The PDK used here is IHP SG13G2 with a modified .lib file: the timing, capacitance and power values were changed, while the .lef, .gds and wire RC files are unchanged. All results below are for the modified .lib, and differ from what the original PDK gives.

[src/rtl/ldp_transport_ctrl.sv]
// ldp_transport_ctrl: laser-disc transport FSM driving stream seeks and MPEG decoder register writes.
module ldp_transport_ctrl #(
    parameter int MAX_FRAME = 54000,
    parameter int SEARCH_TIMEOUT = 50000000,
    parameter logic [4:0] REG_CTRL_ADDR = 5'd0,
    parameter logic [4:0] REG_FLUSH_ADDR = 5'd1
) (
    input  logic        sys_clk,
    input  logic        rst,
    input  logic        play,
    input  logic        pause,
    input  logic        search_req,
    input  logic [19:0] search_target,
    input  logic        frame_tick,
    input  logic        mpeg_busy,
    input  logic        seek_ack,
    output logic        frame_search_req,
    output logic [31:0] frame_search,
    output logic [4:0]  reg_addr,
    output logic        reg_wr_en,
    output logic [31:0] reg_dta_in,
    output logic        is_playing,
    output logic        is_paused,
    output logic        is_searching,
    output logic        search_err,
    output logic [19:0] current_frame
);
    localparam int CW = $clog2(SEARCH_TIMEOUT + 1);
    localparam logic [31:0] MAXF = 32'(MAX_FRAME);
    localparam logic [CW-1:0] TMO = CW'(SEARCH_TIMEOUT - 1);
    typedef enum logic [2:0] {STOPPED, PLAYING, PAUSED, SEEK_ISSUE, SEEK_WAIT, FLUSH, WR_CTRL} state_t;
    state_t state, state_n, ret, ret_n;
    logic [31:0] pend, pend_n;
    logic [19:0] target, target_n, cur, cur_n;
    logic [CW-1:0] cnt, cnt_n;
    logic wr, err;
    always_ff @(posedge sys_clk) begin
        if (rst) begin
            state  <= STOPPED;
            ret    <= STOPPED;
            pend   <= '0;
            target <= '0;
            cur    <= '0;
            cnt    <= '0;
        end else begin
            state  <= state_n;
            ret    <= ret_n;
            pend   <= pend_n;
            target <= target_n;
            cur    <= cur_n;
            cnt    <= cnt_n;
        end
    end
    always_comb begin
        state_n  = state;
        ret_n    = ret;
        pend_n   = pend;
        target_n = target;
        cur_n    = cur;
        cnt_n    = cnt;
        wr       = 1'b0;
        err      = 1'b0;
        case (state)
            STOPPED, PLAYING, PAUSED: begin
                if (state == PLAYING && frame_tick) begin
                    if (cur == MAXF[19:0]) begin
                        state_n = WR_CTRL;
                        pend_n  = 32'd0;
                        ret_n   = PAUSED;
                    end else cur_n = cur + 20'd1;
                end
                // one request per cycle: search_req > pause > play
                if (search_req) begin
                    if ({12'd0, search_target} <= MAXF) begin
                        target_n = search_target;
                        state_n  = SEEK_ISSUE;
                    end else err = 1'b1;
                end else if (pause && state == PLAYING) begin
                    state_n = WR_CTRL;
                    pend_n  = 32'd0;
                    ret_n   = PAUSED;
                end else if (play && state != PLAYING) begin
                    state_n = WR_CTRL;
                    pend_n  = 32'd1;
                    ret_n   = PLAYING;
                end
            end
            SEEK_ISSUE: begin
                state_n = SEEK_WAIT;
                cnt_n   = '0;
            end
            SEEK_WAIT: begin
                if (seek_ack) state_n = FLUSH;
                else if (cnt == TMO) begin
                    err     = 1'b1;
                    state_n = STOPPED;
                end else cnt_n = cnt + 1'b1;
            end
            FLUSH: begin
                wr = !mpeg_busy;
                if (!mpeg_busy) begin
                    cur_n   = target;
                    state_n = WR_CTRL;
                    pend_n  = 32'd0;
                    ret_n   = PAUSED;
                end
            end
            WR_CTRL: begin
                wr = !mpeg_busy;
                if (!mpeg_busy) state_n = ret;
            end
            default: state_n = STOPPED;
        endcase
    end
    assign reg_wr_en        = wr & ~rst;
    assign search_err       = err & ~rst;
    assign frame_search_req = state == SEEK_ISSUE;
    assign frame_search     = {12'd0, target};
    assign current_frame    = cur;
    assign is_playing       = state == PLAYING;
    assign is_paused        = state == PAUSED;
    assign is_searching     = state == SEEK_ISSUE || state == SEEK_WAIT || state == FLUSH;
    assign reg_addr         = state == FLUSH ? REG_FLUSH_ADDR : state == WR_CTRL ? REG_CTRL_ADDR : 5'd0;
    assign reg_dta_in       = state == FLUSH ? 32'd1 : state == WR_CTRL ? pend : 32'd0;
endmodule

[config.mk]
export PLATFORM = ihp-sg13g2
export DESIGN_NAME = ldp_transport_ctrl
export DESIGN_NICKNAME = d
export VERILOG_FILES = /design/src/rtl/ldp_transport_ctrl.sv
export SDC_FILE = /design/constraint.sdc
export NUM_CORES = 1
export LEC_CHECK = 0
export BUFFER_PORTS_ARGS = -buffer_cell sg13g2_buf_2
export CORE_UTILIZATION = 56
export CTS_CLUSTER_SIZE = 5
export DETAILED_ROUTE_END_ITERATION = 8
export GPL_ROUTABILITY_DRIVEN = 0
export LIB_FILES = /design/modified/sg13g2_stdcell_typ_1p20V_25C.lib
export PLACE_DENSITY = 0.93
export SKIP_CTS_REPAIR_TIMING = 1
export SLEW_MARGIN = 20
export SYNTH_ARGS = -nofsm -noshare
export SYNTH_HDL_FRONTEND = slang
export SYNTH_SLANG_ARGS = --single-unit
[constraint.sdc]
create_clock -name sys_clk -period 1.4 [get_ports sys_clk]
set_clock_uncertainty 0.15 [all_clocks]
set_input_delay 0.07 -clock sys_clk [delete_from_list [all_inputs] [get_ports sys_clk]]
set_output_delay 0.07 -clock sys_clk [all_outputs]
set_load 0.02 [all_outputs]
[ihp-sg13g2_excerpts/config.mk]
# Excerpt of ihp-sg13g2/config.mk
# The design's config.mk overrides what is set with ?=.
export DONT_USE_CELLS += \
sg13g2_lgcp_1 \
sg13g2_sighold \
sg13g2_slgcp_1 \
sg13g2_dfrbp_2
export IO_PLACER_V ?= Metal2
export IO_PLACER_H ?= Metal3
export CORE_MARGIN ?= 17.5
export PLACE_DENSITY ?= 0.65
export MIN_ROUTING_LAYER    ?= Metal2
export MAX_ROUTING_LAYER    ?= Metal5
[ihp-sg13g2_excerpts/tech.lef]
# Excerpt of ihp-sg13g2/lef/sg13g2_tech.lef
LAYER Metal1
  TYPE ROUTING ;
  DIRECTION HORIZONTAL ;
  PITCH 0.42 ;
  WIDTH 0.16 ;
END Metal1
LAYER Metal2
  TYPE ROUTING ;
  DIRECTION VERTICAL ;
  PITCH 0.48 ;
  WIDTH 0.20 ;
END Metal2
LAYER Metal3
  TYPE ROUTING ;
  DIRECTION HORIZONTAL ;
  PITCH 0.42 ;
  WIDTH 0.20 ;
END Metal3
LAYER Metal4
  TYPE ROUTING ;
  DIRECTION VERTICAL ;
  PITCH 0.48 ;
  WIDTH 0.20 ;
END Metal4
LAYER Metal5
  TYPE ROUTING ;
  DIRECTION HORIZONTAL ;
  PITCH 0.42 ;
  WIDTH 0.20 ;
END Metal5
# Excerpt of ihp-sg13g2/lef/sg13g2_stdcell.lef
SITE CoreSite
  CLASS CORE ;
  SIZE 0.48 BY 3.78 ;
END CoreSite
[ihp-sg13g2_excerpts/setRC.tcl]
# Excerpt of ihp-sg13g2/setRC.tcl
# Resistance in kohm and capacitance in pF, per um of wire. Final timing uses extracted values instead.
set_layer_rc -layer Metal2 -resistance 2.53519E-03 -capacitance 1.69121E-04
set_layer_rc -layer Metal3 -resistance 1.54329E-03 -capacitance 1.82832E-04
set_layer_rc -layer Metal4 -resistance 6.31424E-04 -capacitance 1.66454E-04
set_layer_rc -layer Metal5 -resistance 6.84051E-04 -capacitance 8.57431E-05
set_wire_rc -signal -resistance 2.07259E-03 -capacitance 1.73072E-04
set_wire_rc -clock -resistance 2.48603E-03 -capacitance 1.44812E-04
[ihp-sg13g2_excerpts/modified/cells.lib]
/* Modified .lib (not the original IHP SG13G2 values) */
/* Excerpt of the modified library that the flow read. Cells: for some kinds of gate, the type with
   the most instances after synthesis of the first run. Some cells of the worst setup path after
   synthesis of the first run are included. Some of that path's arcs have their delay table, with
   only the index points near the path's slews and loads. Of an arc's conditions, only those that
   set its delay on the path are kept. Further tables are examples, with their first few index
   points only. Other cells, attributes and tables are omitted. */
/* /design/modified/sg13g2_stdcell_typ_1p20V_25C.lib (modified) */
library (sg13g2_stdcell_typ_1p20V_25C) {
  delay_model : table_lookup;
  capacitive_load_unit (1,pf);
  leakage_power_unit : "1pW";
  time_unit : "1ns";
  voltage_unit : "1V";
  nom_voltage : 1.2;
  power_lut_template (POWER_7x7ds1) {
    variable_1 : input_transition_time;
    variable_2 : total_output_net_capacitance;
  }
  lu_table_template (TIMING_DELAY_7x7ds1) {
    variable_1 : input_net_transition;
    variable_2 : total_output_net_capacitance;
  }
  power_lut_template (passive_POWER_7x1ds1) {
    variable_1 : input_transition_time;
  }
  cell (sg13g2_a21oi_1) {
    area : 9.072;
    cell_leakage_power : 152.254;
    pin (Y) {
      direction : "output";
      function : "!((A1*A2)+B1)";
      timing () {
        related_pin : "A1";
        timing_sense : negative_unate;
        timing_type : combinational;
        cell_rise (TIMING_DELAY_7x7ds1) {
          index_1 ("0.0186, 0.0966");
          index_2 ("0.001, 0.0234");
          values ( \
            "0.0501939, 0.191212", \
            "0.0777331, 0.225943" \
          );
        }
      }
      internal_power () {
        related_pin : "B1";
        rise_power (POWER_7x7ds1) {
          index_1 ("0.0186, 0.0966, 0.174");
          index_2 ("0.001, 0.0234");
          values ( \
            "0.0030426, 0.00364966", \
            "0.00296195, 0.00331201", \
            "0.00317088, 0.00320815" \
          );
        }
      }
    }
    pin (A1) {
      direction : "input";
      capacitance : 0.00286322;
      rise_capacitance : 0.00283662;
      fall_capacitance : 0.00288982;
    }
    pin (A2) {
      direction : "input";
      capacitance : 0.00289702;
      rise_capacitance : 0.00294103;
      fall_capacitance : 0.002853;
    }
    pin (B1) {
      direction : "input";
      capacitance : 0.00273438;
      rise_capacitance : 0.00280136;
      fall_capacitance : 0.0026674;
    }
  }
  cell (sg13g2_and2_1) {
    area : 9.072;
    cell_leakage_power : 187.15;
    pin (X) {
      direction : "output";
      function : "(A*B)";
      internal_power () {
        related_pin : "B";
        rise_power (POWER_7x7ds1) {
          index_1 ("0.0186, 0.0966, 0.174");
          index_2 ("0.001, 0.0234");
          values ( \
            "0.0107275, 0.01128", \
            "0.010389, 0.0108836", \
            "0.0103274, 0.0107397" \
          );
        }
      }
    }
    pin (A) {
      direction : "input";
      capacitance : 0.00193235;
      rise_capacitance : 0.00193372;
      fall_capacitance : 0.00193096;
    }
    pin (B) {
      direction : "input";
      capacitance : 0.00192745;
      rise_capacitance : 0.00196802;
      fall_capacitance : 0.00188688;
    }
  }
  cell (sg13g2_and4_1) {
    area : 14.5152;
    pin (X) {
      direction : "output";
      function : "(A*B*C*D)";
      timing () {
        related_pin : "B";
        timing_sense : positive_unate;
        timing_type : combinational;
        cell_rise (TIMING_DELAY_7x7ds1) {
          index_1 ("0.0186, 0.0966");
          index_2 ("0.001, 0.0234");
          values ( \
            "0.0995147, 0.164422", \
            "0.122496, 0.187625" \
          );
        }
      }
    }
    pin (A) {
      direction : "input";
      capacitance : 0.00180103;
      rise_capacitance : 0.00179086;
      fall_capacitance : 0.00181119;
    }
    pin (B) {
      direction : "input";
      capacitance : 0.0018968;
      rise_capacitance : 0.001923;
      fall_capacitance : 0.0018706;
    }
    pin (C) {
      direction : "input";
      capacitance : 0.0018933;
      rise_capacitance : 0.00192658;
      fall_capacitance : 0.00186003;
    }
    pin (D) {
      direction : "input";
      capacitance : 0.00189935;
      rise_capacitance : 0.0019398;
      fall_capacitance : 0.0018589;
    }
  }
  cell (sg13g2_buf_1) {
    area : 7.2576;
    cell_leakage_power : 122.452;
    pin (X) {
      direction : "output";
      function : "A";
    }
    pin (A) {
      direction : "input";
      capacitance : 0.00178808;
      rise_capacitance : 0.00181126;
      fall_capacitance : 0.0017649;
    }
  }
  cell (sg13g2_buf_8) {
    area : 23.5872;
    pin (X) {
      direction : "output";
      function : "A";
      timing () {
        related_pin : "A";
        timing_sense : positive_unate;
        timing_type : combinational;
        cell_rise (TIMING_DELAY_7x7ds1) {
          index_1 ("0.0186, 0.0966, 0.174");
          index_2 ("0.001, 0.1872, 0.312");
          values ( \
            "0.0402267, 0.0926719, 0.124256", \
            "0.0674485, 0.12074, 0.152217", \
            "0.0851587, 0.139864, 0.171274" \
          );
        }
      }
    }
    pin (A) {
      direction : "input";
      capacitance : 0.00676697;
      rise_capacitance : 0.00687999;
      fall_capacitance : 0.00665395;
    }
  }
  cell (sg13g2_dfrbpq_1) {
    area : 48.9888;
    cell_leakage_power : 775.984;
    pin (Q) {
      direction : "output";
      function : "IQ";
      timing () {
        related_pin : "CLK";
        timing_sense : non_unate;
        timing_type : rising_edge;
        cell_rise (TIMING_DELAY_7x7ds1) {
          index_1 ("0.0186, 0.0966");
          index_2 ("0.001, 0.0234, 0.039");
          values ( \
            "0.148496, 0.210478, 0.251628", \
            "0.184189, 0.246717, 0.287977" \
          );
        }
      }
    }
    pin (CLK) {
      direction : "input";
      capacitance : 0.00196647;
      rise_capacitance : 0.00210824;
      fall_capacitance : 0.00180108;
      internal_power () {
        rise_power (passive_POWER_7x1ds1) {
          index_1 ("0.0186, 0.0966");
          values ( \
            "0.0146922, 0.0141785" \
          );
        }
      }
    }
    pin (D) {
      direction : "input";
      capacitance : 0.00100793;
      rise_capacitance : 0.00100077;
      fall_capacitance : 0.0010151;
    }
    pin (RESET_B) {
      direction : "input";
      capacitance : 0.00361153;
      rise_capacitance : 0.00361858;
      fall_capacitance : 0.00360565;
    }
    ff (IQ,IQN) {
      clear : "RESET_B'";
      clocked_on : "CLK";
      next_state : "D";
    }
  }
  cell (sg13g2_inv_1) {
    area : 5.4432;
    cell_leakage_power : 85.6844;
    pin (Y) {
      direction : "output";
      function : "!(A)";
      timing () {
        related_pin : "A";
        timing_sense : negative_unate;
        timing_type : combinational;
        cell_rise (TIMING_DELAY_7x7ds1) {
          index_1 ("0.0186, 0.0966");
          index_2 ("0.001, 0.0234, 0.039");
          values ( \
            "0.0193308, 0.0798031, 0.120449", \
            "0.0374434, 0.119736, 0.162001" \
          );
        }
      }
    }
    pin (A) {
      direction : "input";
      capacitance : 0.00235131;
      rise_capacitance : 0.00239374;
      fall_capacitance : 0.00230888;
    }
  }
  cell (sg13g2_mux2_1) {
    area : 18.144;
    cell_leakage_power : 295.607;
    pin (X) {
      direction : "output";
      function : "(!S*A0)+(S*A1)";
      timing () {
        related_pin : "A0";
        timing_sense : positive_unate;
        timing_type : combinational;
        cell_rise (TIMING_DELAY_7x7ds1) {
          index_1 ("0.0186, 0.0966, 0.174");
          index_2 ("0.001, 0.0234");
          values ( \
            "0.0458799, 0.0868911", \
            "0.0665036, 0.107708", \
            "0.0805379, 0.122261" \
          );
        }
      }
    }
    pin (A0) {
      direction : "input";
      capacitance : 0.00225225;
      rise_capacitance : 0.00228664;
      fall_capacitance : 0.00221784;
    }
    pin (A1) {
      direction : "input";
      capacitance : 0.00233653;
      rise_capacitance : 0.00237079;
      fall_capacitance : 0.00230228;
    }
    pin (S) {
      direction : "input";
      capacitance : 0.00409075;
      rise_capacitance : 0.00412824;
      fall_capacitance : 0.00405326;
    }
  }
  cell (sg13g2_nand2_1) {
    area : 7.2576;
    cell_leakage_power : 141.367;
    pin (Y) {
      direction : "output";
      function : "!(A*B)";
    }
    pin (A) {
      direction : "input";
      capacitance : 0.00303023;
      rise_capacitance : 0.00307402;
      fall_capacitance : 0.00298643;
    }
    pin (B) {
      direction : "input";
      capacitance : 0.00312703;
      rise_capacitance : 0.00325083;
      fall_capacitance : 0.00300321;
    }
  }
  cell (sg13g2_nand4_1) {
    area : 10.8864;
    pin (Y) {
      direction : "output";
      function : "!(A*B*C*D)";
      timing () {
        related_pin : "C";
        timing_sense : negative_unate;
        timing_type : combinational;
        cell_fall (TIMING_DELAY_7x7ds1) {
          index_1 ("0.0186, 0.0966");
          index_2 ("0.001, 0.0234");
          values ( \
            "0.0483057, 0.15684", \
            "0.0639524, 0.175132" \
          );
        }
      }
    }
    pin (A) {
      direction : "input";
      capacitance : 0.00301458;
      rise_capacitance : 0.00304759;
      fall_capacitance : 0.00298156;
    }
    pin (B) {
      direction : "input";
      capacitance : 0.00316086;
      rise_capacitance : 0.00326233;
      fall_capacitance : 0.00305937;
    }
    pin (C) {
      direction : "input";
      capacitance : 0.00318052;
      rise_capacitance : 0.00329534;
      fall_capacitance : 0.00306571;
    }
    pin (D) {
      direction : "input";
      capacitance : 0.00314931;
      rise_capacitance : 0.00327733;
      fall_capacitance : 0.00302129;
    }
  }
  cell (sg13g2_nor2_1) {
    area : 7.2576;
    cell_leakage_power : 77.9481;
    pin (Y) {
      direction : "output";
      function : "!(A+B)";
      timing () {
        related_pin : "B";
        timing_sense : negative_unate;
        timing_type : combinational;
        cell_fall (TIMING_DELAY_7x7ds1) {
          index_1 ("0.0186, 0.0966");
          index_2 ("0.001, 0.0234");
          values ( \
            "0.0193061, 0.0648917", \
            "0.0380129, 0.105407" \
          );
        }
      }
    }
    pin (A) {
      direction : "input";
      capacitance : 0.00316231;
      rise_capacitance : 0.00313267;
      fall_capacitance : 0.00319195;
    }
    pin (B) {
      direction : "input";
      capacitance : 0.00303582;
      rise_capacitance : 0.00311248;
      fall_capacitance : 0.00295915;
    }
  }
  cell (sg13g2_nor4_2) {
    area : 21.7728;
    pin (Y) {
      direction : "output";
      function : "!(A+B+C+D)";
      timing () {
        related_pin : "D";
        timing_sense : negative_unate;
        timing_type : combinational;
        cell_rise (TIMING_DELAY_7x7ds1) {
          index_1 ("0.0966, 0.174, 0.3294");
          index_2 ("0.001, 0.0468, 0.078");
          values ( \
            "0.0761527, 0.321667, 0.484841", \
            "0.0918808, 0.345696, 0.508711", \
            "0.11388, 0.396343, 0.560327" \
          );
        }
      }
    }
    pin (A) {
      direction : "input";
      capacitance : 0.00598924;
      rise_capacitance : 0.00592004;
      fall_capacitance : 0.00605842;
    }
    pin (B) {
      direction : "input";
      capacitance : 0.00594585;
      rise_capacitance : 0.0059278;
      fall_capacitance : 0.00596388;
    }
    pin (C) {
      direction : "input";
      capacitance : 0.00589894;
      rise_capacitance : 0.00592816;
      fall_capacitance : 0.00586973;
    }
    pin (D) {
      direction : "input";
      capacitance : 0.00575533;
      rise_capacitance : 0.00594743;
      fall_capacitance : 0.00556323;
    }
  }
  cell (sg13g2_o21ai_1) {
    area : 9.072;
    cell_leakage_power : 148.169;
    pin (Y) {
      direction : "output";
      function : "!((A1+A2)*B1)";
      timing () {
        related_pin : "A1";
        timing_sense : negative_unate;
        timing_type : combinational;
        cell_rise (TIMING_DELAY_7x7ds1) {
          index_1 ("0.0186, 0.0966, 0.174");
          index_2 ("0.001, 0.0234, 0.039");
          values ( \
            "0.0534732, 0.178902, 0.264787", \
            "0.0762786, 0.204826, 0.290938", \
            "0.0911072, 0.227012, 0.313439" \
          );
        }
      }
    }
    pin (A1) {
      direction : "input";
      capacitance : 0.0032704;
      rise_capacitance : 0.00336025;
      fall_capacitance : 0.00318055;
    }
    pin (A2) {
      direction : "input";
      capacitance : 0.00324038;
      rise_capacitance : 0.00342171;
      fall_capacitance : 0.00305905;
    }
    pin (B1) {
      direction : "input";
      capacitance : 0.00311334;
      rise_capacitance : 0.00320063;
      fall_capacitance : 0.00302605;
    }
  }
  cell (sg13g2_or2_1) {
    area : 9.072;
    cell_leakage_power : 150.512;
    pin (X) {
      direction : "output";
      function : "(A+B)";
      timing () {
        related_pin : "A";
        timing_sense : positive_unate;
        timing_type : combinational;
        cell_rise (TIMING_DELAY_7x7ds1) {
          index_1 ("0.0186, 0.0966");
          index_2 ("0.001, 0.0234, 0.039");
          values ( \
            "0.0332564, 0.0721812, 0.0978067", \
            "0.0551829, 0.0944165, 0.120073" \
          );
        }
      }
    }
    pin (A) {
      direction : "input";
      capacitance : 0.00234531;
      rise_capacitance : 0.00233634;
      fall_capacitance : 0.00235428;
    }
    pin (B) {
      direction : "input";
      capacitance : 0.00218226;
      rise_capacitance : 0.00223151;
      fall_capacitance : 0.00213301;
    }
  }
  cell (sg13g2_tiehi) {
    area : 7.2576;
    cell_leakage_power : 67.3567;
    pin (L_HI) {
      direction : "output";
      function : "1";
    }
  }
  cell (sg13g2_xnor2_1) {
    area : 14.5152;
    cell_leakage_power : 239.563;
    pin (Y) {
      direction : "output";
      function : "!(A^B)";
      timing () {
        related_pin : "B";
        timing_sense : positive_unate;
        timing_type : combinational;
        when : "A";
        cell_rise (TIMING_DELAY_7x7ds1) {
          index_1 ("0.0966, 0.174");
          index_2 ("0.001, 0.0234");
          values ( \
            "0.0902979, 0.151796", \
            "0.109511, 0.171814" \
          );
        }
      }
    }
    pin (A) {
      direction : "input";
      capacitance : 0.00466609;
      rise_capacitance : 0.00469363;
      fall_capacitance : 0.00463854;
    }
    pin (B) {
      direction : "input";
      capacitance : 0.0042233;
      rise_capacitance : 0.00424098;
      fall_capacitance : 0.00420562;
    }
  }
}
(results with the modified .lib)
# --- Word level (Yosys, flattened, before mapping) ---
# Index checks and enable logic that the tools add are counted.
# Widths: inputs -> output; s select.
word_totals:
  register_bits: 104
op_classes:
  add_sub_neg: 2
  n_reduce_logical: 16
  bitwise_logic: 3
  n_lt_le_gt_ge: 1
  n_eq_ne: 16
  n_mux: 41
op_table:
  columns: ["cell", "n"]
  rows:
  - ["$mux 32", 8]
  - ["$pmux 32 s2", 1]
  - ["$mux 20", 3]
  - ["$mux 26", 2]
  - ["$pmux 26 s2", 1]
  - ["$mux 3", 16]
  - ["$pmux 20 s2", 1]
  - ["$add 26x1->26 const B", 1]
  - ["$eq 26x26->1 const B", 1]
  - ["$add 20x1->20 const B", 1]
  - ["$eq 20x16->1 const B", 1]
  - ["$le 20x16->1 const B", 1]
  - ["$pmux 3 s5", 1]
  - ["$ne 2x2->1 const B", 6]
  - ["$eq 3x3->1 const B", 3]
  - ["$reduce_and 3->1", 3]
  - ["$eq 3x2->1 const B", 2]
  - ["$mux 1", 6]
  - ["$pmux 3 s2", 1]
  - ["$reduce_and 4->1", 1]
  - ["$reduce_bool 2->1", 2]
  - ["$eq 3x1->1 const B", 1]
  - ["$logic_and 1x1->1", 3]
  - ["$logic_not 3->1", 1]
  - ["10 further kinds", 12]

# --- Logic depth before layout (Yosys ltp) ---
# Gate-level depths: netlist of the first run.
depth:
  depth_word: 7
  depth_mapped: 11
  mapped_depth_nobuf: 6

# --- Worst setup path after synthesis of the first run ---
# Ideal clock, no wire load.
synth_timing:
  path_kind: "register to register"
  startpoint: "reg cnt[1]"
  endpoint: "reg cnt[22]"
  arrival_time_ps: 954
  period_less_slack_ps: 1218
  path_buffers: 3
  t_required_ps: 1136
  path_stages_with_launch: 10
  path_slack_ps: 182
  path_cell_list: "dfrbpq_1 > buf_8 > and4_1 > buf_8 > and4_1 > buf_8 > nand4_1 > nor4_2 > xnor2_1 > nor2_1"
synth_via:
  elab_chain_cells: 4
synth_rtl:
  columns: ["item", "line_no", "text"]
  rows:
  - ["start: declaration", "35", "logic [CW-1:0] cnt, cnt_n;"]
  - ["start signal: assignment", "51", "cnt <= cnt_n;"]
  - ["$add 26x1->26", "97", "end else cnt_n = cnt + 1'b1;"]
  - ["$mux 26", "94", "else if (cnt == TMO) begin"]
  - ["$mux 26", "93", "if (seek_ack) state_n = FLUSH;"]
  - ["$pmux 26 s2", "63", "case (state)"]
# Parallel ways exist; a longest one is shown, timed or not. The select of a mux whose other input is x is not followed.
# A chain may end at the register's enable or synchronous reset.

# --- Worst setup path after layout of the first run ---
layout_timing:
  startpoint: "reg cur[16] (netlist: current_frame[16])"
  endpoint: "reg pend[30]"
layout_via:
  elab_chain_cells: 7
layout_rtl:
  columns: ["item", "line_no", "text"]
  rows:
  - ["start: declaration", "34", "logic [19:0] target, target_n, cur, cur_n;"]
  - ["start signal: assignment", "50", "cur <= cur_n;"]
  - ["$eq 20x16->1 *", "66", "if (cur == MAXF[19:0]) begin"]
  - ["$mux 32 *", "66", null]
  - ["$mux 32 *", "65", "if (state == PLAYING && frame_tick) begin"]
  - ["$mux 32", "82", "end else if (play && state != PLAYING) begin"]
  - ["$mux 32", "78", "end else if (pause && state == PLAYING) begin"]
  - ["$mux 32 *", "73", "if (search_req) begin"]
  - ["$pmux 32 s2 *", "63", null]
  - ["end signal: assignment", "48", "pend <= pend_n;"]
  - ["end: declaration", "33", "logic [31:0] pend, pend_n;"]
# Mark *: on every way between the ends. The rest lies on a longest branch, timed or not.

# --- Use of the excerpt's cells after synthesis of the first run ---
synth_cell_usage:
  columns: ["cell", "n", "area_um2"]
  rows:
  - ["dfrbpq_1", 104, 5094.8]
  - ["and2_1", 85, 771.1]
  - ["buf_1", 55, 399.2]
  - ["a21oi_1", 54, 489.9]
  - ["nor2_1", 53, 384.7]
  - ["nand2_1", 52, 377.4]
  - ["o21ai_1", 36, 326.6]
  - ["nand4_1", 18, 196.0]
  - ["inv_1", 18, 98.0]
  - ["xnor2_1", 15, 217.7]
  - ["or2_1", 13, 117.9]
  - ["and4_1", 10, 145.2]
  - ["mux2_1", 6, 108.9]
  - ["buf_8", 4, 94.3]
  - ["nor4_2", 3, 65.3]
  - ["tiehi", 1, 7.3]
  - ["other types (19)", 134, 1411.4]
  - ["all cells", 661, 10305.6]

# --- Slew, load and delay along the worst setup path after synthesis of the first run ---
# Ideal clock, no wire load.
synth_launch:
  path_kind: "register to register"
  launch_clk_at_ns: 0.0000
synth_arcs:
  columns: ["cell", "arc", "edge_in_out", "input_slew_ns", "fanout", "load_cap_pF", "cell_delay_ns"]
  rows:
  - ["dfrbpq_1", "CLK to Q", "rise to rise", 0.0000, 1, 0.0069, 0.1562]
  - ["buf_8", "A to X", "rise to rise", 0.0377, 5, 0.0150, 0.0509]
  - ["and4_1", "B to X", "rise to rise", 0.0158, 1, 0.0069, 0.1157]
  - ["buf_8", "A to X", "rise to rise", 0.0418, 4, 0.0114, 0.0513]
  - ["and4_1", "D to X", "rise to rise", 0.0147, 2, 0.0102, 0.1343]
  - ["buf_8", "A to X", "rise to rise", 0.0517, 10, 0.0324, 0.0607]
  - ["nand4_1", "C to Y", "rise to fall", 0.0223, 5, 0.0219, 0.1503]
  - ["nor4_2", "D to Y", "fall to rise", 0.1638, 1, 0.0042, 0.1077]
  - ["xnor2_1", "B to Y", "rise to rise", 0.1017, 1, 0.0031, 0.0974]
  - ["nor2_1", "B to Y", "rise to fall", 0.0624, 1, 0.0010, 0.0299]
synth_capture:
  arrival_time_ns: 0.9542
  t_required_ns: 1.1359
  path_slack_ns: 0.1816

(results with the modified .lib)
==> metrics.md, run 1 <==
| Metric | Value |
|---|---|
| Cell count after placement | `865` |
| Max-cap check violation count | `0` |
| Vias in the first global route | `5011` |
| Starting density of the core | `0.5755` |
| Worst path required time | `1.36 ns` |
| Final hold violation count | `0` |
| Critical Path AT | `1.27 ns` |
| Crit-path cells | `nor4_2 -> and4_1 -> nand3_1 -> o21ai_1 -> nor3_2 -> buf_1 -> and2_1` |
| Final Slew Violations | `0` |
| Nets | `939` |
| Worst Tran Pin Value | `0.2308 ns` |
| GRT Metal4 Usage | `0.002656` |
| Setup slack, reg-to-reg | `0.09 ns` |
| HP Start | `seek_ack` |
| Seq/Total Area, Yosys | `0.4944` |
| Crit end category | `register` |
| Fin Hold WS | `0.01881 ns` |
| FF+latch area | `5102 um2` |
| Routed length per instance | `23.32 um` |
| Remaining global-route overflow | `0` |
| F_max | `764.2 MHz` |
| DR DRC count | `0` |
| Max FO, Critical Path | `8` |
| Die height | `170.7 um` |
| # H-tree levels | `4` |
| Final Critical Period | `1.308 ns` |
| Full die area | `29120 um2` |
| Hold path endpoint | `state[2]` |
| Cell Area, Synth | `10310 um2` |
| CTS clk-pin slew, worst paths | `0.02 ns` |
| CTS tree | `built` |
| Vias per Instance | `5.621` |
| HPWL after DPL | `16.38 mm` |
| Crit path max-delay cell type | `dfrbpq_1` |
| Metal2 Track Usage GR | `0.2466` |
| Overall Power | `8.488 mW` |
| Most common cell after layout, fill and taps aside | `buf_2` |
| PortBufs | `106` |
| First-pass GRT wire length | `32.07 mm` |
| Tap Count | `0` |
| R2R Path End | `pend[30]` |
| Final critical-path share of the clock period | `0.9346` |
| Setup crit start kind | `register` |
| Outcome | `finished with violations` |
| Worst-Skew Late Latency | `0.22 ns` |
| Grt Metal3 use | `0.1451` |
| Most used routing layer | `Metal2` |
| Area growth syn-to-layout | `23.80%` |
| # setup viols final | `0` |
| # rows | `35` |
| Non-Filler Instances | `917` |
| Worst slew margin | `0.9080` |
| WHS Path Cells | `4` |
| Design area | `12760 um2` |
| Worst Reg-to-Reg Cells | `7` |
| Clock tree sinks | `104` |
| CTS Buffer Depth | `2` |
| DRT Wirelength | `21.38 mm` |
| CTS root buf | `buf_4` |
| Min-Delay Path Class | `input port to register` |
| Largest net degree at the start of global routing | `17` |
| Initial antenna violation count | `0` |
| Area used by multi-input combinational logic | `4414 um2` |
| Antenna-violating nets left | `0` |
| Placed Instance Area | `11850 um2` |
| Leakage | `476.0 nW` |
| Reg2reg start | `current_frame[16]` |
| Die Wd | `170.7 um` |
| TritonCTS buffer count | `17` |
| GRT Total Usage | `0.09580` |
| Flops & latches, synth | `104` |
| Filler cells | `834` |
| Cell count after synthesis | `661` |
| Drt initial violations | `296` |
| Failing checks | `fanout limit` |
| Critical path class | `register to register` |
| Share of layout cells above drive strength 1 | `0.1690` |
| I/O Pins | `123` |
| Diodes inserted | `0` |
| Max-fanout violation count | `1` |
| Slowest stage delay, CP | `0.22 ns` |
| Core Box Area | `17910 um2` |
| DR vias | `5154` |
| Drt pass-1 iters | `4` |
| Power per cell area | `665.2 nW/um2` |
| Cell variety after synth | `35` |
| Worst VDD drop | `6.885 mV` |
| Most frequent cells in the layout | `buf_2 (119), tiehi (104), dfrbpq_1 (100)` |
| Post-Synthesis Mean Instance Area | `15.59 um2` |
| Yosys warnings | `1` |
-- kinds of logic after synthesis --
kind of cell,Yosys count,share of synthesized area
buffers and inverters,99,0.07923
multiplexers,6,0.01056
XOR/XNOR,15,0.02113
AO/OA/AOI/OAI,110,0.1044
AND/OR/NAND/NOR,325,0.2889
flip-flops,104,0.4944
other,2,0.001408
-- sequential cells by signal (all words and copies together), names as in the netlist --
| signal | count |
|---|---|
| pend | 32 |
| target | 20 |
| ret | 3 |
| state | 3 |
| cnt | 26 |
| current_frame | 20 |
-- layout make-up --
type | instances | share of cell area
sequential | 104 | 0.3999
multi-input combinational | 456 | 0.3460
timing repair buffer | 193 | 0.1412
tie | 120 | 0.06826
clock buffer | 25 | 0.03640
inverter | 19 | 0.008248
-- stage by stage --
stage,TNS (ns),util,worst slack (ns)
2_1_floorplan,0,-,0.1816
5_1_grt,-0.0009759,0.7125,-0.0009759
3_5_place_dp,-0.00005485,0.6619,-0.00005485
6_report,0,0.7125,0.09152
3_3_place_gp,0,0.6619,0.09333
4_1_cts,-0.07804,0.6878,-0.06818
-- worst max path at each step --
stage,startpoint,endpoint,slack [ns],cells after the start
2_1_floorplan,cnt[1],cnt[22],0.18,9
6_report,current_frame[16],pend[30],0.09,7
3_5_place_dp,cnt[0],cnt[3],-0.00005,6
4_1_cts,cnt[0],search_err,-0.07,6
3_3_place_gp,cnt[0],cnt[23],0.09,5
5_1_grt,current_frame[16],pend[30],-0.001,7
-- cells in the mapped netlist --
master      n  area (um2)
dfrbpq_1  104        5095
and2_1     85       771.1
buf_1      55       399.2
a21oi_1    54       489.9
nor2_1     53       384.7
nand2_1    52       377.4
o21ai_1    36       326.6
nand3_1    23       208.7
inv_1      18       97.98
nand4_1    18       196.0
buf_2      16       145.2
nand2b_1   16       145.2
nor4_1     16       174.2
nor3_1     15       136.1
xnor2_1    15       217.7
or2_1      13       117.9
and4_1     10       145.2
nor2b_1     8       72.58
a21o_1      7       88.91
a221oi_1    7       101.6
mux2_1      6       108.9
a22oi_1     5       54.24
buf_4       5       72.58
and3_1      4       50.80
buf_8       4       94.35
nor3_2      3       48.99
nor4_2      3       65.32
or4_1       3       43.55
a21oi_2     1       14.52
inv_2       1       7.258
nand2b_2    1       14.52
nand3b_1    1       12.70
or3_1       1       12.70
tiehi       1       7.258
tielo       1       7.258
-- layer usage --
metal | routed length, um | part of all wire | up-vias
Metal1 | - | - | 2680
Metal2 | 11490 | 0.54 | 2293
Metal3 | 8913 | 0.42 | 181
Metal4 | 978 | 0.046 | 0
Metal5 | 0 | 0 | -
-- power breakdown --
| group | internal, mW | switching (mW) |
|---|---|---|
| clock network | 1.85 | 0.606 |
| logic | 0.286 | 0.288 |
| registers | 5.43 | 0.0284 |
-- worst max-delay path: cells and delay by family (launching register included) --
family,cells,cell delay [ns]
AOI/OAI and AO/OA,1,0.16
buffers and inverters,1,0.10
DFF,1,0.22
and+or+nand+nor,5,0.57
No activity file was read; power rests on OpenSTA's default activity.
==> inputs of run 2 (changes only) <==
Settings changed: CORE_MARGIN set to 20.
(results with the modified .lib)
==> run 2 against run 1 <==
Against the previous run: routed wire length shrank 3.4%; highest routed layer is now Metal5; sequential power is essentially flat; hold slack lost 0.0028 ns; via count shrank 0.14%; first-iteration DRC count grew 14%; clock power is essentially flat; combinational power is essentially flat; total power shrank 0.26%; the flow still finishes with violations (fanout limit); register-to-register slack is essentially flat.
==> metrics.md, run 2 (same netlist as run 1, synthesis figures left out) <==
| Metric | Value |
|---|---|
| Critical path class | `register to output port` |
| Routed length per instance | `22.46 um (-3.7%)` |
| Setup crit start kind | `register` |
| Crit-path cells | `and4_1 -> nand4_1 -> nor4_2 -> buf_2 -> nand2_1 -> a21oi_2 -> buf_2` |
| Reg2reg start | `current_frame[19]` |
| Die height | `175.7 um (+2.9%)` |
| Largest Register | `pend` |
| I/O Pins | `123 (unchanged)` |
| Most common cell after layout, fill and taps aside | `buf_2` |
| Delay-heaviest family, CP | `simple AND/OR/NAND/NOR gates` |
| Worst-Skew Late Latency | `0.21 ns (about the same)` |
| # H-tree levels | `4 (unchanged)` |
| F_max | `741.8 MHz (-2.9%)` |
| Drt pass-1 iters | `4 (unchanged)` |
| Starting density of the core | `0.5755 (unchanged)` |
| Final hold violation count | `0 (unchanged)` |
| Leakage | `484.3 nW (+1.8%)` |
| Max FO, Critical Path | `6 (-2)` |
| Top flop regs | `pend (32), cnt (26)` |
| # rows | `35 (unchanged)` |
| Full die area | `30860 um2 (+5.9%)` |
| Most frequent cells in the layout | `buf_2 (121), tiehi (104), dfrbpq_1 (102)` |
| Final critical-path share of the clock period | `0.9629 (+0.02832)` |
| Critical Path AT | `1.13 ns (-0.14 ns)` |
| Setup slack, reg-to-reg | `0.09 ns (about the same)` |
| Worst slew margin | `0.9035 (-0.004448)` |
| Crit end category | `output port` |
| Antenna-violating nets left | `0 (unchanged)` |
| DR vias | `5147 (-0.14%)` |
| First-pass GRT wire length | `31.43 mm (-2.0%)` |
| Setup crit start | `cnt[1]` |
| Overall Power | `8.466 mW (-0.26%)` |
| CTS Buffer Depth | `2 (unchanged)` |
| Worst path required time | `1.18 ns (-0.18 ns)` |
| Worst VDD drop | `14.55 mV (+110%)` |
| Initial antenna violation count | `0 (unchanged)` |
| HPWL after DPL | `16.27 mm (-0.62%)` |
| CTS clk-pin slew, worst paths | `0.02 ns (about the same)` |
| Critical Path Sink | `search_err` |
| Crit path max-delay cell type | `dfrbpq_1` |
| Core Box Area | `17910 um2 (unchanged)` |
| Filler cells | `827 (-0.84%)` |
| TritonCTS buffer count | `17 (unchanged)` |
| Worst Tran Pin Value | `0.2419 ns (+0.01115 ns)` |
| Nets | `942 (+0.32%)` |
| Worst Reg-to-Reg Cells | `8 (+1)` |
| CTS tree | `built` |
| Remaining global-route overflow | `0 (unchanged)` |
| Max-fanout violation count | `1 (unchanged)` |
| Min-Delay Path Class | `input port to register` |
| Cell mode on critical path | `buf_2` |
| PortBufs | `106 (unchanged)` |
| Outcome | `finished with violations` |
| Area growth syn-to-layout | `23.66%` |
| R2R Path End | `current_frame[18]` |
| Max-cap check violation count | `0 (unchanged)` |
| Power per cell area | `664.3 nW/um2 (-0.15%)` |
| Failing checks | `fanout limit` |
| Tap Count | `0 (unchanged)` |
| DR DRC count | `0 (unchanged)` |
| Fin util | `0.7117 (-0.0008110)` |
| # setup viols final | `0 (unchanged)` |
| Die Wd | `175.7 um (+2.9%)` |
| Number of flip-flops in the largest register | `32 (unchanged)` |
| Final Slew Violations | `0 (unchanged)` |
| DRT Wirelength | `20.66 mm (-3.4%)` |
| Drt initial violations | `337 (+14%)` |
| CTS root buf | `buf_4` |
| Largest net degree at the start of global routing | `17 (unchanged)` |
| Final Critical Period | `1.348 ns (+0.03965 ns)` |
| Share of layout cells above drive strength 1 | `0.1652 (-0.003812)` |
| GRT Total Usage | `0.08769 (-0.008107)` |
| WP depth | `7 (unchanged)` |
| CP bufs+invs | `2 (+1)` |
| Final TNS setup | `0 ns (unchanged)` |
| Vias in the first global route | `4961 (-1.0%)` |
| Diodes inserted | `0 (unchanged)` |
| Clock tree sinks | `104 (unchanged)` |
| Vias per Instance | `5.595 (-0.46%)` |
| Slowest stage delay, CP | `0.20 ns (-0.02 ns)` |
-- run 2: changes by cell type in the layout (fill, tap and decap cells not counted), sizes merged --
cell,before,now
buf,196,201
dlygate4sd3,22,20
-- run 2: report_power, final --
part / switching (mW) / internal [mW]
Sequential: 0.0267 / 5.43
Clock: 0.586 / 1.85
Combinational: 0.284 / 0.292
Total: 0.897 / 7.57
-- run 2: worst min path at each step --
| stage | slack [ns] | from | depth (start not counted) | to |
|---|---|---|---|---|
| 2_1_floorplan | 0.01 | search_target[0] | 2 | target[0] |
| 3_3_place_gp | 0.06 | search_target[0] | 3 | target[0] |
| 3_5_place_dp | 0.06 | search_target[1] | 3 | target[1] |
| 4_1_cts | -0.17 | search_target[6] | 3 | target[6] |
| 5_1_grt | 0.01 | play | 3 | ret[1] |
| 6_report | 0.02 | seek_ack | 4 | state[2] |
-- run 2: metrics by stage --
step / hold WS, ns / instances / setup slack [ns] / cell area [um2]
2_1_floorplan: 0.01160 / 779 / 0.1816 / 11160
3_3_place_gp: 0.06328 / 872 / 0.1056 / 11910
3_5_place_dp: 0.06295 / 872 / 0.07688 / 11910
4_1_cts: -0.1652 / 897 / -0.03814 / 12370
5_1_grt: 0.01365 / 920 / -0.01385 / 12740
6_report: 0.01600 / 920 / 0.05187 / 12740
-- run 2: final cells by class --
| class | count | area [um2] | share of cell area |
|---|---|---|---|
| clock buffers | 25 | 464.5 | 0.03645 |
| inverters | 19 | 105.2 | 0.008257 |
| multi-input cells | 456 | 4396 | 0.3450 |
| flip-flops and latches | 104 | 5098 | 0.4001 |
| tie cells | 120 | 870.9 | 0.06834 |
| repair buffers | 196 | 1809 | 0.1419 |
-- run 2: tightest hold or removal path: stages --
cell     delay, ns
buf_2         0.04
or2_1         0.05
a22oi_1       0.07
a21oi_1       0.07
-- run 2: layer usage --
metal	up-vias	GRT usage	routed length [um]
Metal3	194	0.1327	8818
Metal2	2273	0.2274	10740
Metal4	4	0.002355	1085
Metal1	2676	-	-
Metal5	-	0	12
==> inputs of run 3 (changes only) <==
Settings changed: CELL_PAD_IN_SITES_DETAIL_PLACEMENT set to 1, CELL_PAD_IN_SITES_GLOBAL_PLACEMENT set to 1, CORE_UTILIZATION 56 to 44.
(results with the modified .lib)
==> run 3 against run 2 <==
Against the previous run: the run still ends with fanout limit unresolved; sequential cell count did not move; final cell count is 1.6% higher; setup slack got worse by 0.036 ns; combinational power increased by 7.8%; sequential power about the same; clock-buffer cell count stayed put; clock power increased by 73%; via count rose by 5.6%; routed wire length is 31% higher; register-to-register slack got worse by 0.06 ns; core utilization is 12 points lower; critical path type is now input port to register.
==> metrics.md, run 3 (same netlist as run 1, synthesis figures left out) <==
| Metric | Value |
|---|---|
| Worst slew margin | `0.9064 (+0.002847)` |
| Total net switching power | `1.106 mW (+23%)` |
| Worst path required time | `1.30 ns (+0.12 ns)` |
| Clock tree sinks | `104 (unchanged)` |
| Final TNS setup | `0 ns (unchanged)` |
| Failing checks | `fanout limit` |
| Crit end category | `register` |
| DRT Wirelength | `27.15 mm (+31%)` |
| Routed length per instance | `29.04 um (+29%)` |
| Nets | `957 (+1.6%)` |
| Largest Register | `pend` |
| # setup viols final | `0 (unchanged)` |
| Final Slew Violations | `0 (unchanged)` |
| Setup crit start kind | `input port` |
| Remaining global-route overflow | `0 (unchanged)` |
| CTS Buffer Depth | `2 (unchanged)` |
| F_max | `722.6 MHz (-2.6%)` |
| Internal | `9.193 mW (+21%)` |
| Largest net degree at the start of global routing | `17 (unchanged)` |
| Drt initial violations | `365 (+8.3%)` |
| Top flop regs | `pend (32), cnt (26)` |
| Clock power frac | `0.409 (+0.121)` |
| Most frequent cells in the layout | `buf_2 (120), tiehi (104), dfrbpq_1 (100)` |
| PortBufs | `106 (unchanged)` |
| Critical path class | `input port to register` |
| Outcome | `finished with violations` |
| Antenna-violating nets left | `0 (unchanged)` |
| Worst-Skew Late Latency | `0.19 ns (-0.02 ns)` |
| Number of flip-flops in the largest register | `32 (unchanged)` |
| # H-tree levels | `4 (unchanged)` |
| CTS tree | `built` |
| Drt pass-1 iters | `7 (+3)` |
| Final Critical Period | `1.384 ns (+0.03580 ns)` |
| CTS clk-pin slew, worst paths | `0.02 ns (about the same)` |
| Diodes inserted | `0 (unchanged)` |
| Fin Hold WS | `0.05701 ns (+0.04101 ns)` |
| Max-fanout violation count | `1 (unchanged)` |
| I/O Pins | `123 (unchanged)` |
| CP bufs+invs | `4 (+2)` |
| Die height | `193.0 um (+9.9%)` |
| Filler cells | `1554 (+88%)` |
| Max-cap check violation count | `0 (unchanged)` |
| Worst Tran Pin Value | `0.2348 ns (-0.007138 ns)` |
| Most common cell after layout, fill and taps aside | `buf_2` |
| First-pass GRT wire length | `37.76 mm (+20%)` |
| Critical Path AT | `1.29 ns (+0.16 ns)` |
| DR WL Metal3 | `11.40 mm (+29%)` |
| Combinational power share | `0.060 (-0.008)` |
| Crit-path cells | `dlygate4sd3_1 -> buf_2 -> nor4_1 -> nor3_1 -> a21oi_1 -> and2_1 -> buf_2 -> buf_1 -> nand2_1 -> a21oi_1` |
| GRT Total Usage | `0.08947 (+0.001781)` |
| Tap Count | `0 (unchanged)` |
| HPWL after DPL | `19.26 mm (+18%)` |
| Area used by multi-input combinational logic | `4405 um2 (+0.21%)` |
| Final critical-path share of the clock period | `0.9885 (+0.02557)` |
| Final hold violation count | `0 (unchanged)` |
| CTS root buf | `buf_8` |
| Crit path max-delay cell type | `dlygate4sd3_1` |
| Power per cell area | `779.1 nW/um2 (+17%)` |
| Full die area | `37270 um2 (+21%)` |
| Vias per Instance | `5.813 (+3.9%)` |
| Starting density of the core | `0.4580 (-0.1175)` |
| Max FO, Critical Path | `8 (+2)` |
| Leakage | `656.9 nW (+36%)` |
| Sw frac | `0.1074 (+0.001437)` |
| Max layer used | `Metal5` |
| Core Box Area | `22500 um2 (+26%)` |
| Min-Delay Path Class | `input port to register` |
| Delay-heaviest family, CP | `buffers and inverters` |
| # rows | `39 (+11%)` |
| Die Wd | `193.0 um (+9.9%)` |
| Reg power frac | `0.531 (-0.113)` |
| Metal2 Wirelength | `14.43 mm (+34%)` |
| Metal4 WL | `1.310 mm (+21%)` |
| Fin util | `0.5876 (-0.1241)` |
| DR DRC count | `0 (unchanged)` |
| Area growth syn-to-layout | `28.29%` |
| Vias in the first global route | `5352 (+7.9%)` |
| Slowest stage delay, CP | `0.26 ns (+0.06 ns)` |
| TritonCTS buffer count | `17 (unchanged)` |
| FF+latch area | `5102 um2 (about the same)` |
| Overall Power | `10.30 mW (+22%)` |
| Initial antenna violation count | `0 (unchanged)` |
| Worst VDD drop | `40.72 mV (+180%)` |
| DR vias | `5435 (+5.6%)` |
| Share of layout cells above drive strength 1 | `0.1668 (+0.001628)` |
==> run 3: worst paths after layout <==
| kind | from | end | slack (ns) | depth (start not counted) |
|---|---|---|---|---|
| worst max-delay path | search_target[9] | target[9] | 0.02 | 10 |
| worst min-delay path | seek_ack | state[2] | 0.06 | 4 |
| worst max register to register | cnt[20] | cnt[17] | 0.03 | 7 |
| worst min register to register | pend[26] | pend[26] | 0.09 | 1 |
==> run 3: worst min-delay path, cell delays in order <==
cell and delay [ns]:
buf_2 0.05, or2_1 0.06, a22oi_1 0.09, a21oi_1 0.07
==> run 3: through the flow <==
stage               cells  area, um2  setup WS, ns
CTS                   904      12780       -0.1344
detailed placement    879      11960        0.1045
floorplan             779      11160        0.1816
global placement      879      11960        0.1537
finish                935      13220       0.01607
global route          935      13220      -0.08857
==> run 3: cell type report <==
class | count | share of cell area
flip-flops and latches | 104 | 0.3859
tie cells | 120 | 0.06587
inverters | 19 | 0.007959
clock buffers | 25 | 0.06217
multi-input cells | 456 | 0.3332
repair buffers | 211 | 0.1449
==> run 3: power groups by stage <==
stage                     logic, mW  registers [mW]  clock network, mW
after floorplan               0.372            5.48                  0
after global placement        0.503            5.49                  0
after detailed placement      0.514            5.49                  0
after CTS                     0.524            5.46               4.23
after global routing          0.674            5.47               4.34
final                         0.622            5.46               4.21
==> run 3: per-layer routing <==
| layer | up-vias | GRT usage |
|---|---|---|
| Metal5 | - | 0 |
| Metal4 | 3 | 0.002419 |
| Metal3 | 192 | 0.1404 |
| Metal2 | 2529 | 0.2247 |
| Metal1 | 2711 | - |
